## src/rtl/data_sync_pkg.sv

```systemverilog
// Shared types and default parameters for the DATA_SYNC source-side launcher.
package data_sync_pkg;

  // Launcher FSM encoding
  typedef enum logic [1:0] {
    IDLE    = 2'd0,
    REQ     = 2'd1,
    RELEASE = 2'd2
  } state_e;

  localparam int DEF_BUS_WIDTH      = 8;
  localparam int DEF_NUM_STAGES     = 2;
  localparam int DEF_TIMEOUT_CYCLES = 64;

endpackage

```

## src/rtl/bit_sync.sv

```systemverilog
// Single-bit multi-flop synchronizer; all stages reset to 0.
module bit_sync #(
  parameter int NUM_STAGES = 2
) (
  input  logic clk_i,
  input  logic rst_i,
  input  logic d_i,
  output logic q_o
);

  logic [NUM_STAGES-1:0] sync_q;

  // Shift the asynchronous input through the flop chain
  always_ff @(posedge clk_i or posedge rst_i) begin
    if (rst_i) sync_q <= '0;
    else       sync_q <= {sync_q[NUM_STAGES-2:0], d_i};
  end

  assign q_o = sync_q[NUM_STAGES-1];

endmodule

```

## src/rtl/data_sync_tx.sv

```systemverilog
// Source-side launcher for DATA_SYNC: latches a word, holds it on unsync_bus
// and runs a 4-phase bus_enable/ack handshake so the word never changes while
// the destination may still be sampling it.
module data_sync_tx
  import data_sync_pkg::*;
#(
  parameter int BUS_WIDTH      = DEF_BUS_WIDTH,
  parameter int NUM_STAGES     = DEF_NUM_STAGES,
  parameter int TIMEOUT_CYCLES = DEF_TIMEOUT_CYCLES
) (
  input  logic                 CLK,
  input  logic                 RST,
  input  logic [BUS_WIDTH-1:0] tx_data,
  input  logic                 tx_valid,
  output logic                 tx_ready,
  input  logic                 ack_async,
  output logic [BUS_WIDTH-1:0] unsync_bus,
  output logic                 bus_enable,
  output logic                 busy,
  output logic                 tx_done,
  output logic                 tx_error
);

  // Counter must hold 0..TIMEOUT_CYCLES; keep at least one bit when disabled
  localparam int CNT_W = (TIMEOUT_CYCLES > 0) ? $clog2(TIMEOUT_CYCLES + 1) : 1;
  localparam logic [CNT_W-1:0] CNT_LAST =
    (TIMEOUT_CYCLES > 0) ? CNT_W'(TIMEOUT_CYCLES - 1) : '0;

  state_e               state_q;
  logic [BUS_WIDTH-1:0] bus_q;
  logic                 en_q;
  logic                 ready_q;
  logic                 busy_q;
  logic                 done_q;
  logic                 err_q;
  logic                 timed_out_q;
  logic [CNT_W-1:0]     cnt_q;
  logic [CNT_W-1:0]     cnt_d;
  logic                 ack_sync;
  logic                 timeout_hit;

  bit_sync #(
    .NUM_STAGES(NUM_STAGES)
  ) u_ack_sync (
    .clk_i(CLK),
    .rst_i(RST),
    .d_i  (ack_async),
    .q_o  (ack_sync)
  );

  // Saturating increment: the REQ age counter never wraps
  assign cnt_d       = (&cnt_q) ? cnt_q : cnt_q + 1'b1;
  assign timeout_hit = (TIMEOUT_CYCLES != 0) && (cnt_q == CNT_LAST);

  // Handshake FSM with all outputs registered
  always_ff @(posedge CLK or posedge RST) begin
    if (RST) begin
      state_q     <= IDLE;
      bus_q       <= '0;
      en_q        <= 1'b0;
      ready_q     <= 1'b1;
      busy_q      <= 1'b0;
      done_q      <= 1'b0;
      err_q       <= 1'b0;
      timed_out_q <= 1'b0;
      cnt_q       <= '0;
    end else begin
      done_q <= 1'b0;
      err_q  <= 1'b0;
      unique case (state_q)
        IDLE: begin
          if (tx_valid && ready_q) begin
            bus_q       <= tx_data;
            en_q        <= 1'b1;
            ready_q     <= 1'b0;
            busy_q      <= 1'b1;
            cnt_q       <= '0;
            timed_out_q <= 1'b0;
            state_q     <= REQ;
          end
        end
        REQ: begin
          if (ack_sync) begin
            en_q    <= 1'b0;
            state_q <= RELEASE;
          end else if (timeout_hit) begin
            en_q        <= 1'b0;
            err_q       <= 1'b1;
            timed_out_q <= 1'b1;
            state_q     <= RELEASE;
          end else begin
            cnt_q <= cnt_d;
          end
        end
        RELEASE: begin
          // Wait for the far side to drop ack before offering a new word
          if (!ack_sync) begin
            ready_q <= 1'b1;
            busy_q  <= 1'b0;
            done_q  <= ~timed_out_q;
            state_q <= IDLE;
          end
        end
        default: begin
          en_q    <= 1'b0;
          ready_q <= 1'b1;
          busy_q  <= 1'b0;
          state_q <= IDLE;
        end
      endcase
    end
  end

  assign tx_ready   = ready_q;
  assign unsync_bus = bus_q;
  assign bus_enable = en_q;
  assign busy       = busy_q;
  assign tx_done    = done_q;
  assign tx_error   = err_q;

endmodule

```

## config.mk

```make
export PLATFORM = ihp-sg13g2
export DESIGN_NAME = data_sync_tx
export DESIGN_NICKNAME = d
export VERILOG_FILES = /design/src/rtl/data_sync_pkg.sv /design/src/rtl/bit_sync.sv /design/src/rtl/data_sync_tx.sv
export SDC_FILE = /design/constraint.sdc
export NUM_CORES = 1
export LEC_CHECK = 0
export ABC_CLOCK_PERIOD_IN_PS = 1000
export BUFFER_PORTS_ARGS = -buffer_cell sg13g2_buf_2
export CORE_AREA = 22 22 85 88
export DETAILED_ROUTE_END_ITERATION = 16
export DIE_AREA = 0 0 107 110
export PLACE_DENSITY = 0.76
export SKIP_CTS_REPAIR_TIMING = 1
export SKIP_LAST_GASP = 1
export SLEW_MARGIN = 20
export SYNTH_ARGS = -nofsm -noshare
export SYNTH_HDL_FRONTEND = slang
export SYNTH_SLANG_ARGS = --single-unit
```

## constraint.sdc

```tcl
create_clock -name CLK -period 1 [get_ports CLK]
set_input_delay 0.05 -clock CLK [delete_from_list [all_inputs] [get_ports CLK]]
set_output_delay 0.05 -clock CLK [all_outputs]
set_load 0.05 [all_outputs]
```

## ihp-sg13g2_excerpts/config.mk

```make
# From ihp-sg13g2/config.mk (excerpt)
# A value set with ?= is a default, which the design's own settings replace.
export DONT_USE_CELLS += \
sg13g2_lgcp_1 \
sg13g2_sighold \
sg13g2_slgcp_1 \
sg13g2_dfrbp_2
export IO_PLACER_V ?= Metal2
export IO_PLACER_H ?= Metal3
export MIN_ROUTING_LAYER    ?= Metal2
export MAX_ROUTING_LAYER    ?= Metal5
```

## ihp-sg13g2_excerpts/tech.lef

```lef
# From ihp-sg13g2/lef/sg13g2_tech.lef (excerpt)
LAYER Metal2
  TYPE ROUTING ;
  DIRECTION VERTICAL ;
  PITCH 0.48 ;
  WIDTH 0.20 ;
END Metal2
LAYER Metal3
  TYPE ROUTING ;
  DIRECTION HORIZONTAL ;
  PITCH 0.42 ;
  WIDTH 0.20 ;
END Metal3
LAYER Metal4
  TYPE ROUTING ;
  DIRECTION VERTICAL ;
  PITCH 0.48 ;
  WIDTH 0.20 ;
END Metal4
LAYER Metal5
  TYPE ROUTING ;
  DIRECTION HORIZONTAL ;
  PITCH 0.42 ;
  WIDTH 0.20 ;
END Metal5
# From ihp-sg13g2/lef/sg13g2_stdcell.lef (excerpt)
SITE CoreSite
  CLASS CORE ;
  SIZE 0.48 BY 3.78 ;
END CoreSite
```

## ihp-sg13g2_excerpts/setRC.tcl

```tcl
# From ihp-sg13g2/setRC.tcl (excerpt)
# kohm/um and pF/um, for estimates until the routed wires are extracted.
set_layer_rc -layer Metal2 -resistance 2.53519E-03 -capacitance 1.69121E-04
set_layer_rc -layer Metal3 -resistance 1.54329E-03 -capacitance 1.82832E-04
set_layer_rc -layer Metal4 -resistance 6.31424E-04 -capacitance 1.66454E-04
set_layer_rc -layer Metal5 -resistance 6.84051E-04 -capacitance 8.57431E-05
set_wire_rc -signal -resistance 2.07259E-03 -capacitance 1.73072E-04
set_wire_rc -clock -resistance 2.48603E-03 -capacitance 1.44812E-04
```

## ihp-sg13g2_excerpts/cells.lib

```liberty
/* Parts of the Liberty data used for synthesis and timing (excerpt, values as in the source). It
   holds, for a selection of cell families, the type with the most total area after synthesis (run
   1). Some cells of the worst setup path after synthesis (run 1) are included. Delay tables are
   given for some arcs of that path, cut to the rows and columns near its slews and loads. Where
   several tables fit an arc's edges, the slowest sets its delay; tables that set no delay on this
   path are left out. Further tables are examples, with their first few index points only.
   Everything else is left out. */
/* ihp-sg13g2/lib/sg13g2_stdcell_typ_1p20V_25C.lib */
library (sg13g2_stdcell_typ_1p20V_25C) {
  delay_model : table_lookup;
  capacitive_load_unit (1,pf);
  leakage_power_unit : "1pW";
  time_unit : "1ns";
  voltage_unit : "1V";
  nom_temperature : 25;
  nom_voltage : 1.2;
  operating_conditions (sg13g2_stdcell_typ_1p20V_25C) {
    process : 1;
    temperature : 25;
    voltage : 1.2;
  }
  lu_table_template (TIMING_DELAY_7x7ds1) {
    variable_1 : input_net_transition;
    variable_2 : total_output_net_capacitance;
  }
  power_lut_template (passive_POWER_7x1ds1) {
    variable_1 : input_transition_time;
  }
  cell (sg13g2_and2_1) {
    area : 9.072;
    pin (X) {
      direction : "output";
      function : "(A*B)";
      timing () {
        related_pin : "B";
        timing_sense : positive_unate;
        timing_type : combinational;
        cell_rise (TIMING_DELAY_7x7ds1) {
          index_1 ("0.0186, 0.0966");
          index_2 ("0.001, 0.0234");
          values ( \
            "0.0708644, 0.139707", \
            "0.101782, 0.171414" \
          );
        }
      }
    }
    pin (A) {
      direction : "input";
      capacitance : 0.00254256;
    }
    pin (B) {
      direction : "input";
      capacitance : 0.00253612;
    }
  }
  cell (sg13g2_buf_2) {
    area : 9.072;
    pin (X) {
      direction : "output";
      function : "A";
      timing () {
        related_pin : "A";
        timing_sense : positive_unate;
        timing_type : combinational;
        cell_rise (TIMING_DELAY_7x7ds1) {
          index_1 ("0.0186, 0.0966");
          index_2 ("0.001, 0.0468, 0.078");
          values ( \
            "0.0560683, 0.126202, 0.169967", \
            "0.0935084, 0.164723, 0.20844" \
          );
        }
      }
    }
    pin (A) {
      direction : "input";
      capacitance : 0.00261926;
    }
  }
  cell (sg13g2_buf_8) {
    area : 23.5872;
    cell_leakage_power : 692.69;
    pin (X) {
      direction : "output";
      function : "A";
      timing () {
        related_pin : "A";
        timing_sense : positive_unate;
        timing_type : combinational;
        cell_rise (TIMING_DELAY_7x7ds1) {
          index_1 ("0.0186, 0.0966, 0.174");
          index_2 ("0.001, 0.1872");
          values ( \
            "0.0558704, 0.128711", \
            "0.0936785, 0.167695", \
            "0.118276, 0.194256" \
          );
        }
        cell_fall (TIMING_DELAY_7x7ds1) {
          index_1 ("0.0186, 0.0966, 0.174");
          index_2 ("0.001, 0.1872, 0.312");
          values ( \
            "0.0630408, 0.128584, 0.164302", \
            "0.100198, 0.166951, 0.202729", \
            "0.124937, 0.193854, 0.229647" \
          );
        }
      }
    }
    pin (A) {
      direction : "input";
      capacitance : 0.00856578;
    }
  }
  cell (sg13g2_dfrbpq_1) {
    area : 48.9888;
    cell_leakage_power : 510.516;
    pin (Q) {
      direction : "output";
      function : "IQ";
      timing () {
        related_pin : "CLK";
        timing_sense : non_unate;
        timing_type : rising_edge;
        cell_fall (TIMING_DELAY_7x7ds1) {
          index_1 ("0.0186, 0.0966, 0.174");
          index_2 ("0.001, 0.0234");
          values ( \
            "0.154285, 0.209118", \
            "0.191894, 0.246853", \
            "0.217177, 0.272107" \
          );
        }
      }
    }
    pin (CLK) {
      direction : "input";
      capacitance : 0.00276968;
      internal_power () {
        rise_power (passive_POWER_7x1ds1) {
          index_1 ("0.0186, 0.0966, 0.174");
          values ( \
            "0.0110468, 0.0106605, 0.0106869" \
          );
        }
      }
    }
    pin (D) {
      direction : "input";
      capacitance : 0.00141962;
    }
    pin (RESET_B) {
      direction : "input";
      capacitance : 0.00508666;
    }
    ff (IQ,IQN) {
      clear : "RESET_B'";
      clocked_on : "CLK";
      next_state : "D";
    }
  }
  cell (sg13g2_inv_1) {
    area : 5.4432;
    cell_leakage_power : 63.0032;
    pin (Y) {
      direction : "output";
      function : "!(A)";
    }
    pin (A) {
      direction : "input";
      capacitance : 0.00286745;
    }
  }
  cell (sg13g2_mux2_1) {
    area : 18.144;
    cell_leakage_power : 246.339;
    pin (X) {
      direction : "output";
      function : "(!S*A0)+(S*A1)";
      timing () {
        related_pin : "S";
        timing_sense : negative_unate;
        timing_type : combinational;
        when : "(A0 * !A1)";
        cell_fall (TIMING_DELAY_7x7ds1) {
          index_1 ("0.0186, 0.0966");
          index_2 ("0.001, 0.0234, 0.039");
          values ( \
            "0.138607, 0.204684, 0.240811", \
            "0.171992, 0.237997, 0.274246" \
          );
        }
      }
    }
    pin (A0) {
      direction : "input";
      capacitance : 0.00278055;
    }
    pin (A1) {
      direction : "input";
      capacitance : 0.00288461;
    }
    pin (S) {
      direction : "input";
      capacitance : 0.00505031;
    }
  }
  cell (sg13g2_nor2_1) {
    area : 7.2576;
    pin (Y) {
      direction : "output";
      function : "!(A+B)";
      timing () {
        related_pin : "B";
        timing_sense : negative_unate;
        timing_type : combinational;
        cell_rise (TIMING_DELAY_7x7ds1) {
          index_1 ("0.0186, 0.0966");
          index_2 ("0.001, 0.0234, 0.039");
          values ( \
            "0.0354437, 0.167884, 0.257977", \
            "0.0583183, 0.203188, 0.293381" \
          );
        }
      }
    }
    pin (A) {
      direction : "input";
      capacitance : 0.00304068;
    }
    pin (B) {
      direction : "input";
      capacitance : 0.00291906;
    }
  }
  cell (sg13g2_o21ai_1) {
    area : 9.072;
    cell_leakage_power : 126.64;
    pin (Y) {
      direction : "output";
      function : "!((A1+A2)*B1)";
    }
    pin (A1) {
      direction : "input";
      capacitance : 0.00337155;
    }
    pin (A2) {
      direction : "input";
      capacitance : 0.0033406;
    }
    pin (B1) {
      direction : "input";
      capacitance : 0.00320963;
    }
  }
}
```

# --- The excerpt's cells in the synthesized netlist (run 1) ---
synth_cell_usage:
  columns: ["cell", "n", "total_area_um2"]
  rows:
  - ["dfrbpq_1", 25, 1224.7]
  - ["mux2_1", 11, 199.6]
  - ["o21ai_1", 6, 54.4]
  - ["inv_1", 9, 49.0]
  - ["buf_8", 2, 47.2]
  - ["and2_1", 4, 36.3]
  - ["nor2_1", 4, 29.0]
  - ["buf_2", 1, 9.1]
  - ["types not in the excerpt (14)", 29, 315.6]
  - ["total", 91, 1964.9]

# --- Worst setup path after synthesis (run 1), arc by arc ---
# OpenSTA, ideal clock, no wires.
synth_path_start:
  kind: "register to register"
  launch_clock_arrival_ns: 0.0000
synth_path_arcs:
  columns: ["cell", "pins", "edge_in_out", "in_slew_ns", "fanout", "load_cap_pF", "arc_delay_ns"]
  rows:
  - ["dfrbpq_1", "CLK->Q", "rise->fall", 0.0000, 1, 0.0084, 0.1635]
  - ["buf_8", "A->X", "fall->fall", 0.0358, 9, 0.0291, 0.0812]
  - ["nor2_1", "B->Y", "fall->rise", 0.0270, 3, 0.0088, 0.0847]
  - ["and2_1", "B->X", "rise->rise", 0.0924, 1, 0.0027, 0.1053]
  - ["buf_2", "A->X", "rise->rise", 0.0268, 6, 0.0263, 0.0988]
  - ["buf_8", "A->X", "rise->rise", 0.0643, 10, 0.0443, 0.0951]
  - ["mux2_1", "S->X", "rise->fall", 0.0371, 1, 0.0014, 0.1478]
synth_path_end:
  t_arrival_ns: 0.7763
  required_time_ns: 0.8766
  slack_ns: 0.1003

==> flow_metrics.tcl, run 1 <==
set metrics [dict create \
    synth_comb_area_leader "simple AND/OR/NAND/NOR gates" \
    crit_family "simple AND/OR/NAND/NOR gates" \
    worst_clock_skew_ps 3.181 \
    muxShareOfSynthArea_pct 10.16 \
    hold_class "in -> reg" \
    ant_nets 0 \
    initial_core_util_pct 48.63 \
    cp-start-kind "register" \
    metal3_usage_pct 6.146 \
    synth_cells 91 \
    p_sw_uw 805.1 \
    fmax_mhz 957.8 \
    synth-seq-area-share_pct 62.33 \
    drv_slew 0 \
    timing.final.crit_share_pct 104.4 \
    grt_pass1_wl_um 5306 \
    slew_headroom_pct 90.46 \
    cts_made_buffers 5 \
    synth_top_cell_by_area "dfrbpq_1" \
    rows 17 \
    overflow 0 \
    crit_chain "and4_1, nand3_1, buf_2, buf_4, nor4_2, a21o_1" \
    num_antenna_cells 0 \
    final_nets 147 \
    drv_cap 0 \
    yosysWarnings 1 \
    synthSimpleGateAreaFrac_pct 13.48 \
    metal2_usage_pct 11.97 \
    p_seq_share_pct 63.3 \
    peakVddDrop_mv 9.952 \
    fp.dieW_um 107 \
    hold_ws_ps 34.76 \
    intPower_mw 2.145 \
    clkTransAtPathRegs_ps 70 \
    yosysTopAreaCellShare_pct 62.33 \
    critical_path.max_stage_delay_ps 220 \
    busiest_layer "Metal2" \
    synth_compound_area_share_pct 7.937 \
    worst_pin_slew_ps 239.1 \
    powerDensity_nw_per_um2 1254 \
    drc 0 \
    antenna_found_initial 0 \
    clk_path_buf_depth 2 \
    drv_fanout 0 \
    cts_tree "done" \
    post-route-util_pct 58.24 \
    avgSynthCellArea_sq_um 21.59 \
    die-area_sq_um 11770 \
    min_period_ps 1044 \
    io_buffer_count 24 \
    ys_seq_elements 25 \
    track_usage_pct 4.403 \
    crit_type "reg -> reg" \
    fin_area_sq_um 2353 \
    use_metal4_pct 0.1634 \
    violations "negative setup slack" \
    pwr-share-clk_pct 10.3 \
    synth_ff_type "dfrbpq_1" \
    synth.area.top_cells "dfrbpq_1 (62%), mux2_1 (10%), o21ai_1 (2.8%)" \
    rsz0062_at_grt "yes" \
    yosysUniqueCellTypes 22 \
    reg2reg_slack_ps -40 \
    cts_root_buffer "buf_2" \
    well_tap_count 0 \
    drive_gt1_share_pct 32.35 \
    routabilityCongestion 0.4638 \
    synth_nets 103 \
    initialDrtViolationCount 62 \
    critPathSlowestCell "dfrbpq_2" \
    htreeDepth 2 \
    sw_frac_of_total_pct 27.29 \
    wl_per_cell_um 27.82 \
    setup_slack_ps -44.03 \
    crit_required_ps 1090 \
    outcome "finished, violations left" \
    tns_ps -44.03 \
    clk_latency_ps 200 \
    p_comb_share_pct 26.4 \
    dieHeight_um 110 \
    ioPinCount 25 \
    critPathMaxFanout 5 \
    arrival_ps 1130 \
    cts_sinks 25 \
    vias_per_cell 6.287 \
    vias 855 \
    core-area_sq_um 4041 \
    dpl_cell_area_sq_um 2194 \
    hpwl_um 2666 \
    hold_viol_final 0 \
    wirelength_um 3783 \
    syn_area_sq_um 1965 \
    grt_max_degree 9 \
    synthXorXnorAreaFrac_pct 0 \
    area_growth_pct 19.76 \
    first_pass_iters 4 \
    cp_num_buf_inv 2 \
    power_leakage_nw 119.5 \
    setup-violations-final 1 \
    cp-end-kind "register" \
    grt_pass1_vias 806 \
]
==> logic make-up after synthesis <==
| logic type | Yosys count |
|---|---|
| AOI/OAI and AO/OA | 15 |
| buffers and inverters | 13 |
| and+or+nand+nor | 27 |
| DFF | 25 |
| muxes | 11 |
==> sequential cells by signal, summed over array words and instances (netlist names) <==
signal             count
u_ack_sync.sync_q      2
busy                   1
cnt_q                  7
tx_ready               1
unsync_bus             8
tx_done                1
bus_enable             1
state_q                2
tx_error               1
timed_out_q            1
==> metrics by stage <==
step                std cells  setup WS (ps)  power, mW
finish                    136         -44.03      2.950
global placement          120          57.47      2.579
floorplan                  91          100.3      2.362
detailed placement        120         -47.75      2.610
CTS                       128         -95.73      2.901
global route              136         -92.45      3.064
==> placed cells by master (no fill, tap or decap), types with 2 or more instances in the layout <==
master and instances:
a21o_1 3, a21oi_1 3, a22oi_1 2, and2_1 3, and4_1 2, buf_1 12
buf_2 31, dfrbpq_1 19, dfrbpq_2 6, inv_1 12, mux2_1 11, nand2_1 4
nand3_1 4, nor2_1 4, nor2b_1 2, nor4_1 2, o21ai_1 6
==> cells in the mapped netlist, types with 3 or more instances <==
cell      number
dfrbpq_1      25
mux2_1        11
inv_1          9
o21ai_1        6
and2_1         4
nand2_1        4
nand3_1        4
nor2_1         4
a21o_1         3
a21oi_1        3
==> metal layers <==
metal / vias up / routed length [um] / part of all wire (%)
Metal5: - / 0 / 0
Metal4: 0 / 277 / 7.3
Metal3: 47 / 1408 / 37
Metal2: 383 / 2097 / 55
Metal1: 425 / - / -
==> worst register-to-register path, stage by stage (launching register included) <==
cell and delay (ps):
dfrbpq_2 220, and4_1 180, nand3_1 90, buf_2 120
buf_4 90, nor4_2 130, a21o_1 110
==> power by group through the flow <==
stage                     clock (mW)  combinational (mW)  sequential (mW)
after floorplan                    0               0.195             2.17
after detailed placement           0               0.724             1.89
after CTS                      0.316               0.728             1.86
after global placement             0               0.710             1.87
final                          0.304               0.779             1.87
after global routing           0.351               0.832             1.88
==> layout make-up <==
type	count	area (sq um)
Multi-Input combinational cell	53	629.6
Fill cell	211	1687
Clock buffer	5	45.36
Sequential cell	25	1236
Timing Repair Buffer	41	377.4
Clock inverter	3	16.33
Inverter	9	48.99
==> final timing paths <==
kind                                                      from                        endpoint  cells past startpoint
worst max-delay path                      cnt_q[3]$_DFFE_PP0P_         timed_out_q$_DFFE_PP0P_                      6
worst min-delay path                                tx_data[1]       unsync_bus[1]$_DFFE_PP0P_                      2
worst max register to register            cnt_q[3]$_DFFE_PP0P_         timed_out_q$_DFFE_PP0P_                      6
worst min register to register  u_ack_sync.sync_q[0]$_DFF_PP0_  u_ack_sync.sync_q[1]$_DFF_PP0_                      0
max in group asynchronous                                  RST            cnt_q[0]$_DFFE_PP0P_                      3
min in group asynchronous                                  RST       unsync_bus[7]$_DFFE_PP0P_                      2
Power figures use the tool's default switching activity.
==> run 2: changes to the inputs <==
--- a/config.mk
+++ b/config.mk
@@ -11,6 +11,7 @@
 export DETAILED_ROUTE_END_ITERATION = 16
 export DIE_AREA = 0 0 107 110
 export PLACE_DENSITY = 0.76
+export REMOVE_ABC_BUFFERS = 1
 export SKIP_CTS_REPAIR_TIMING = 1
 export SKIP_LAST_GASP = 1
 export SLEW_MARGIN = 20
==> run 2 against run 1 <==
Effect of this change:
- the flow now finishes without violations
- critical path depth decreased by 1
- routed wire length decreased by 18%
- non-clock buffer count decreased by 1
- cell count decreased by 0.74%
- clock power about the same
- clock skew increased by 0.58 ps
- via count decreased by 13%
- power decreased by 1.8%
- global-route usage decreased by 0.57 points
- critical path type unchanged
==> flow_metrics.tcl, run 2 (same netlist as run 1, synthesis figures left out) <==
set metrics [dict create \
    vias 742 \
    p_seq_share_pct 63.7 \
    final_cell_mix "buf_2 (32), dfrbpq_1 (21), inv_1 (12), mux2_1 (11), buf_1 (10)" \
    setup_slack_ps 52.16 \
    well_tap_count 0 \
    initial_core_util_pct 48.63 \
    vias_per_cell 5.496 \
    drive_gt1_share_pct 31.11 \
    placedCellCount 121 \
    critPathMaxFanout 3 \
    cp-end-kind "register" \
    hold_viol_final 0 \
    top_layer "Metal4" \
    wirelength_um 3084 \
    cts_sinks 25 \
    io_buffer_count 24 \
    hpwl_um 2375 \
    fin_cells 135 \
    area_growth_pct 19.30 \
    slew_headroom_pct 90.84 \
    worst_pin_slew_ps 229.8 \
    pwr-share-clk_pct 10.5 \
    tns_ps 0 \
    htreeDepth 2 \
    wl_metal2_um 1855 \
    p_sw_uw 763.8 \
    cts_tree "done" \
    drc 0 \
    rsz0062_at_grt "yes" \
    arrival_ps 1040 \
    cp-start-kind "register" \
    intPower_mw 2.134 \
    clk_latency_ps 200 \
    cts_root_buffer "buf_2" \
    clkTransAtPathRegs_ps 70 \
    crit_type "reg -> reg" \
    fin_area_sq_um 2344 \
    drv_slew 0 \
    grt_pass1_wl_um 4665 \
    hold_class "in -> reg" \
    setup-violations-final 0 \
    grt_max_degree 9 \
    core-area_sq_um 4041 \
    largest_reg_flops 8 \
    dr_wl_metal3_um 1193 \
    dpl_cell_area_sq_um 2201 \
    worst_clock_skew_ps 3.757 \
    first_pass_iters 4 \
    fmax_mhz 1055 \
    rows 17 \
    crit_required_ps 1090 \
    rr_startpoint "cnt_q[0]$_DFFE_PP0P_" \
    outcome "complete, no violations" \
    fp.dieW_um 107 \
    power_leakage_nw 118.2 \
    timing.final.crit_share_pct 94.78 \
    ant_nets 0 \
    track_usage_pct 3.837 \
    sw_frac_of_total_pct 26.36 \
    hold_start "tx_data[4]" \
    wl_per_cell_um 22.84 \
    final_nets 146 \
    num_antenna_cells 0 \
    drv_fanout 0 \
    place_ws_ps 34.93 \
    die-area_sq_um 11770 \
    clk_path_buf_depth 2 \
    finalPower_mw 2.898 \
    routabilityCongestion 0.4531 \
    powerDensity_nw_per_um2 1236 \
    p_comb_share_pct 25.8 \
    dieHeight_um 110 \
    drv_cap 0 \
    peakVddDrop_mv 8.990 \
    final_common_cell "buf_2" \
    grt_pass1_vias 765 \
    overflow 0 \
    initialDrtViolationCount 48 \
    metal4_length_um 35 \
    antenna_found_initial 0 \
    crit_start "cnt_q[0]$_DFFE_PP0P_" \
    min_period_ps 947.8 \
    ioPinCount 25 \
    cts_made_buffers 5 \
]
-- run 2: worst max-delay path, stage by stage, from the launching register on --
cell      delay, ps
dfrbpq_2        210
and4_1          180
nand3_1         120
buf_2           120
nand3_1          50
mux2_1          160
-- run 2: metrics by stage --
stage / utilization, % / hold slack [ps]
detailed placement: 54.47 / 141.2
floorplan: - / 82.23
global route: 58.02 / 0.4396
global placement: 54.47 / 141.3
CTS: 55.99 / -86.71
finish: 58.02 / 31.50
-- run 2: layer usage --
metal / track usage [%] / vias to the layer above
Metal1: - / 418
Metal2: 9.886 / 314
Metal3: 5.892 / 10
Metal4: 0 / 0
Metal5: 0 / -
-- run 2: final cells by class --
class / count / area (sq um)
clock buffer: 5 / 45.36
sequential: 25 / 1232
inverter: 9 / 48.99
clock inverter: 3 / 16.33
timing repair buffer: 40 / 373.8
multi-input combinational: 53 / 627.8
fill: 219 / 1696
-- run 2: final timing paths --
check / cells past startpoint / slack [ps] / to
setup / recovery: 5 / 50 / cnt_q[1]$_DFFE_PP0P_
hold / removal: 2 / 30 / unsync_bus[4]$_DFFE_PP0P_
setup reg to reg: 5 / 50 / cnt_q[1]$_DFFE_PP0P_
hold reg to reg: 0 / 210 / u_ack_sync.sync_q[1]$_DFF_PP0_
max in group asynchronous: 3 / 620 / tx_ready$_DFFE_PP1P_
min in group asynchronous: 2 / 90 / state_q[1]$_DFFE_PP0P_
-- run 2: power groups by stage --
stage          logic [mW]  registers [mW]  clock network, mW
2_1_floorplan       0.193            2.17                  0
3_3_place_gp        0.722            1.86                  0
3_5_place_dp        0.731            1.88                  0
4_1_cts             0.736            1.84              0.320
5_1_grt             0.795            1.87              0.361
6_report            0.748            1.85              0.304
==> run 3: changes to the inputs <==
--- a/config.mk
+++ b/config.mk
@@ -17,4 +17,5 @@
 export SLEW_MARGIN = 20
 export SYNTH_ARGS = -nofsm -noshare
 export SYNTH_HDL_FRONTEND = slang
+export SYNTH_HIERARCHICAL = 1
 export SYNTH_SLANG_ARGS = --single-unit
==> run 3 against run 2 <==
Effect of this change:
- routed wire length grew 7.3%
- critical path depth is the same
- largest cell class unchanged
- clock skew grew 7.4 ps
- cell count grew 3.0%
==> flow_metrics.tcl, run 3 <==
set metrics [dict create \
    outcome "complete, no violations" \
    htreeDepth 2 \
    grt_max_degree 9 \
    cts_made_buffers 5 \
    arrival_ps 1040 \
    clkTransAtPathRegs_ps 70 \
    core-area_sq_um 4041 \
    overflow 0 \
    final_nets 150 \
    wl_metal2_um 2003 \
    setup-violations-final 0 \
    initial_core_util_pct 48.36 \
    pwr-share-clk_pct 13.0 \
    initialDrtViolationCount 55 \
    ioPinCount 25 \
    busiest_layer "Metal2" \
    cp-start-kind "register" \
    critPathMaxFanout 4 \
    rsz0062_at_grt "no" \
    timing.final.crit_share_pct 94.28 \
    crit_start "cnt_q[2]$_DFFE_PP0P_" \
    syn_area_sq_um 1954 \
    yosysTopAreaCellShare_pct 62.68 \
    tns_ps 0 \
    ys_seq_elements 25 \
    clk_path_buf_depth 2 \
    hpwl_um 2571 \
    wirelength_um 3308 \
    drv_cap 0 \
    peakVddDrop_mv 4.087 \
    intPower_mw 1.852 \
    ys_top_cells_by_count "dfrbpq_1 (25), o21ai_1 (9), mux2_1 (8), nand2_1 (8), inv_1 (7)" \
    p_comb_share_pct 18.6 \
    drv_slew 0 \
    yosysUniqueCellTypes 23 \
    routabilityCongestion 0.4531 \
    drc 0 \
    p_sw_uw 554.4 \
    final_common_cell "buf_2" \
    r2r_end "bus_enable$_DFFE_PP0P_" \
    rr_startpoint "cnt_q[2]$_DFFE_PP0P_" \
    antenna_found_initial 0 \
    cp-endpoint "bus_enable$_DFFE_PP0P_" \
    area_growth_pct 19.68 \
    cts_tree "done" \
    hold_viol_final 0 \
    largest_reg_flops 8 \
    clk_latency_ps 200 \
    ant_nets 0 \
    fmax_mhz 1061 \
    drive_gt1_share_pct 30.22 \
    grt_pass1_vias 823 \
    hold_ws_ps 34.41 \
    use_metal4_pct 0 \
    fp.dieW_um 107 \
    metal2_usage_pct 11.07 \
    vias_per_cell 5.827 \
    synth_top_cell_by_area "dfrbpq_1" \
    die-area_sq_um 11770 \
    worst_pin_slew_ps 166.6 \
    vias 810 \
    metal4_length_um 73 \
    crit_required_ps 1100 \
    well_tap_count 0 \
    final_cell_mix "buf_2 (32), dfrbpq_1 (24), inv_1 (10), o21ai_1 (9), buf_1 (9)" \
    synth-seq-area-share_pct 62.68 \
    metal3_usage_pct 5.573 \
    critPathSlowestCell "dfrbpq_1" \
    r2r_cells 5 \
    sw_frac_of_total_pct 23.04 \
    dr_wl_metal3_um 1231 \
    crit_type "reg -> reg" \
    cts_root_buffer "buf_2" \
    rows 17 \
    powerDensity_nw_per_um2 1029 \
    hold_class "in -> reg" \
    cp-end-kind "register" \
    grt_pass1_wl_um 4996 \
    slew_headroom_pct 93.35 \
    crit_chain "nand4_1, buf_2, nor3_2, o21ai_1, a21o_1" \
    io_buffer_count 24 \
    synth_cells 95 \
    synth_most_common_cell "dfrbpq_1" \
    dieHeight_um 110 \
    yosysWarnings 4 \
    critical_path.max_stage_delay_ps 230 \
    wl_per_cell_um 23.80 \
    synth.area.top_cells "dfrbpq_1 (63%), mux2_1 (7.4%), o21ai_1 (4.2%)" \
    num_antenna_cells 0 \
    worst_clock_skew_ps 11.15 \
    cts_sinks 25 \
    synth_ff_type "dfrbpq_1" \
    track_usage_pct 4.008 \
    first_pass_iters 5 \
    drv_fanout 0 \
    avgSynthCellArea_sq_um 20.57 \
    min_period_ps 942.8 \
    p_seq_share_pct 68.5 \
    power_leakage_nw 119.7 \
    reg2reg_slack_ps 60 \
]
run 3: worst max-delay path, delay by kind of cell (launching register included):
kind                   cells  cell delay (ps)
and+or+nand+nor            2              280
DFF                        1              230
AOI/OAI and AO/OA          2              220
buffers and inverters      1              110
run 3: area by class of cell:
| type | count | area (sq um) |
|---|---|---|
| Multi-Input combinational cell | 60 | 664.1 |
| Timing Repair Buffer | 38 | 341.1 |
| Clock inverter | 3 | 16.33 |
| Sequential cell | 25 | 1227 |
| Inverter | 8 | 45.36 |
| Clock buffer | 5 | 45.36 |
| Fill cell | 209 | 1702 |
run 3: worst min path at each step:
stage	from	to	slack (ps)	depth (start not counted)
final	tx_data[0]	unsync_bus[0]$_DFFE_PP0P_	30	2
after CTS	ack_async	u_ack_sync/sync_q[0]$_DFF_PP0_	-90	1
after global routing	tx_data[7]	unsync_bus[7]$_DFFE_PP0P_	10	2
after detailed placement	ack_async	u_ack_sync/sync_q[0]$_DFF_PP0_	140	1
after floorplan	ack_async	u_ack_sync/sync_q[0]$_DFF_PP0_	80	0
after global placement	ack_async	u_ack_sync/sync_q[0]$_DFF_PP0_	140	1
run 3: logic make-up (layout without fill, tap and decap cells):
kind of cell,Yosys count,in the layout,synth area share [%]
mux,9,9,8.450
simple gates,32,32,14.49
compound gates,19,19,10.12
flops,25,25,62.68
buf+inv,10,54,4.271
run 3: metal layers:
layer / vias up / part of all wire, %
Metal5: - / 0
Metal4: 0 / 2.2
Metal3: 15 / 37
Metal2: 361 / 61
Metal1: 434 / -
run 3: metrics by stage:
| stage | utilization (%) | cell area [sq um] | worst slack (ps) | instances | total power [mW] |
|---|---|---|---|---|---|
| 3_5_place_dp | 55.23 | 2232 | 51.83 | 129 | 2.128 |
| 4_1_cts | 56.76 | 2293 | 8.472 | 137 | 2.424 |
| 3_3_place_gp | 55.23 | 2232 | 75.19 | 129 | 2.110 |
| 5_1_grt | 57.88 | 2339 | 8.193 | 139 | 2.492 |
| 6_report | 57.88 | 2339 | 57.19 | 139 | 2.406 |
| 2_1_floorplan | - | 1916 | 2.465 | 93 | 1.971 |
run 3: power groups by stage:
stage | Sequential [mW] | Combinational (mW) | Clock [mW]
after floorplan | 1.85 | 0.123 | 0
after global placement | 1.67 | 0.440 | 0
after global routing | 1.66 | 0.477 | 0.355
after detailed placement | 1.68 | 0.450 | 0
final | 1.65 | 0.446 | 0.312
after CTS | 1.65 | 0.453 | 0.322
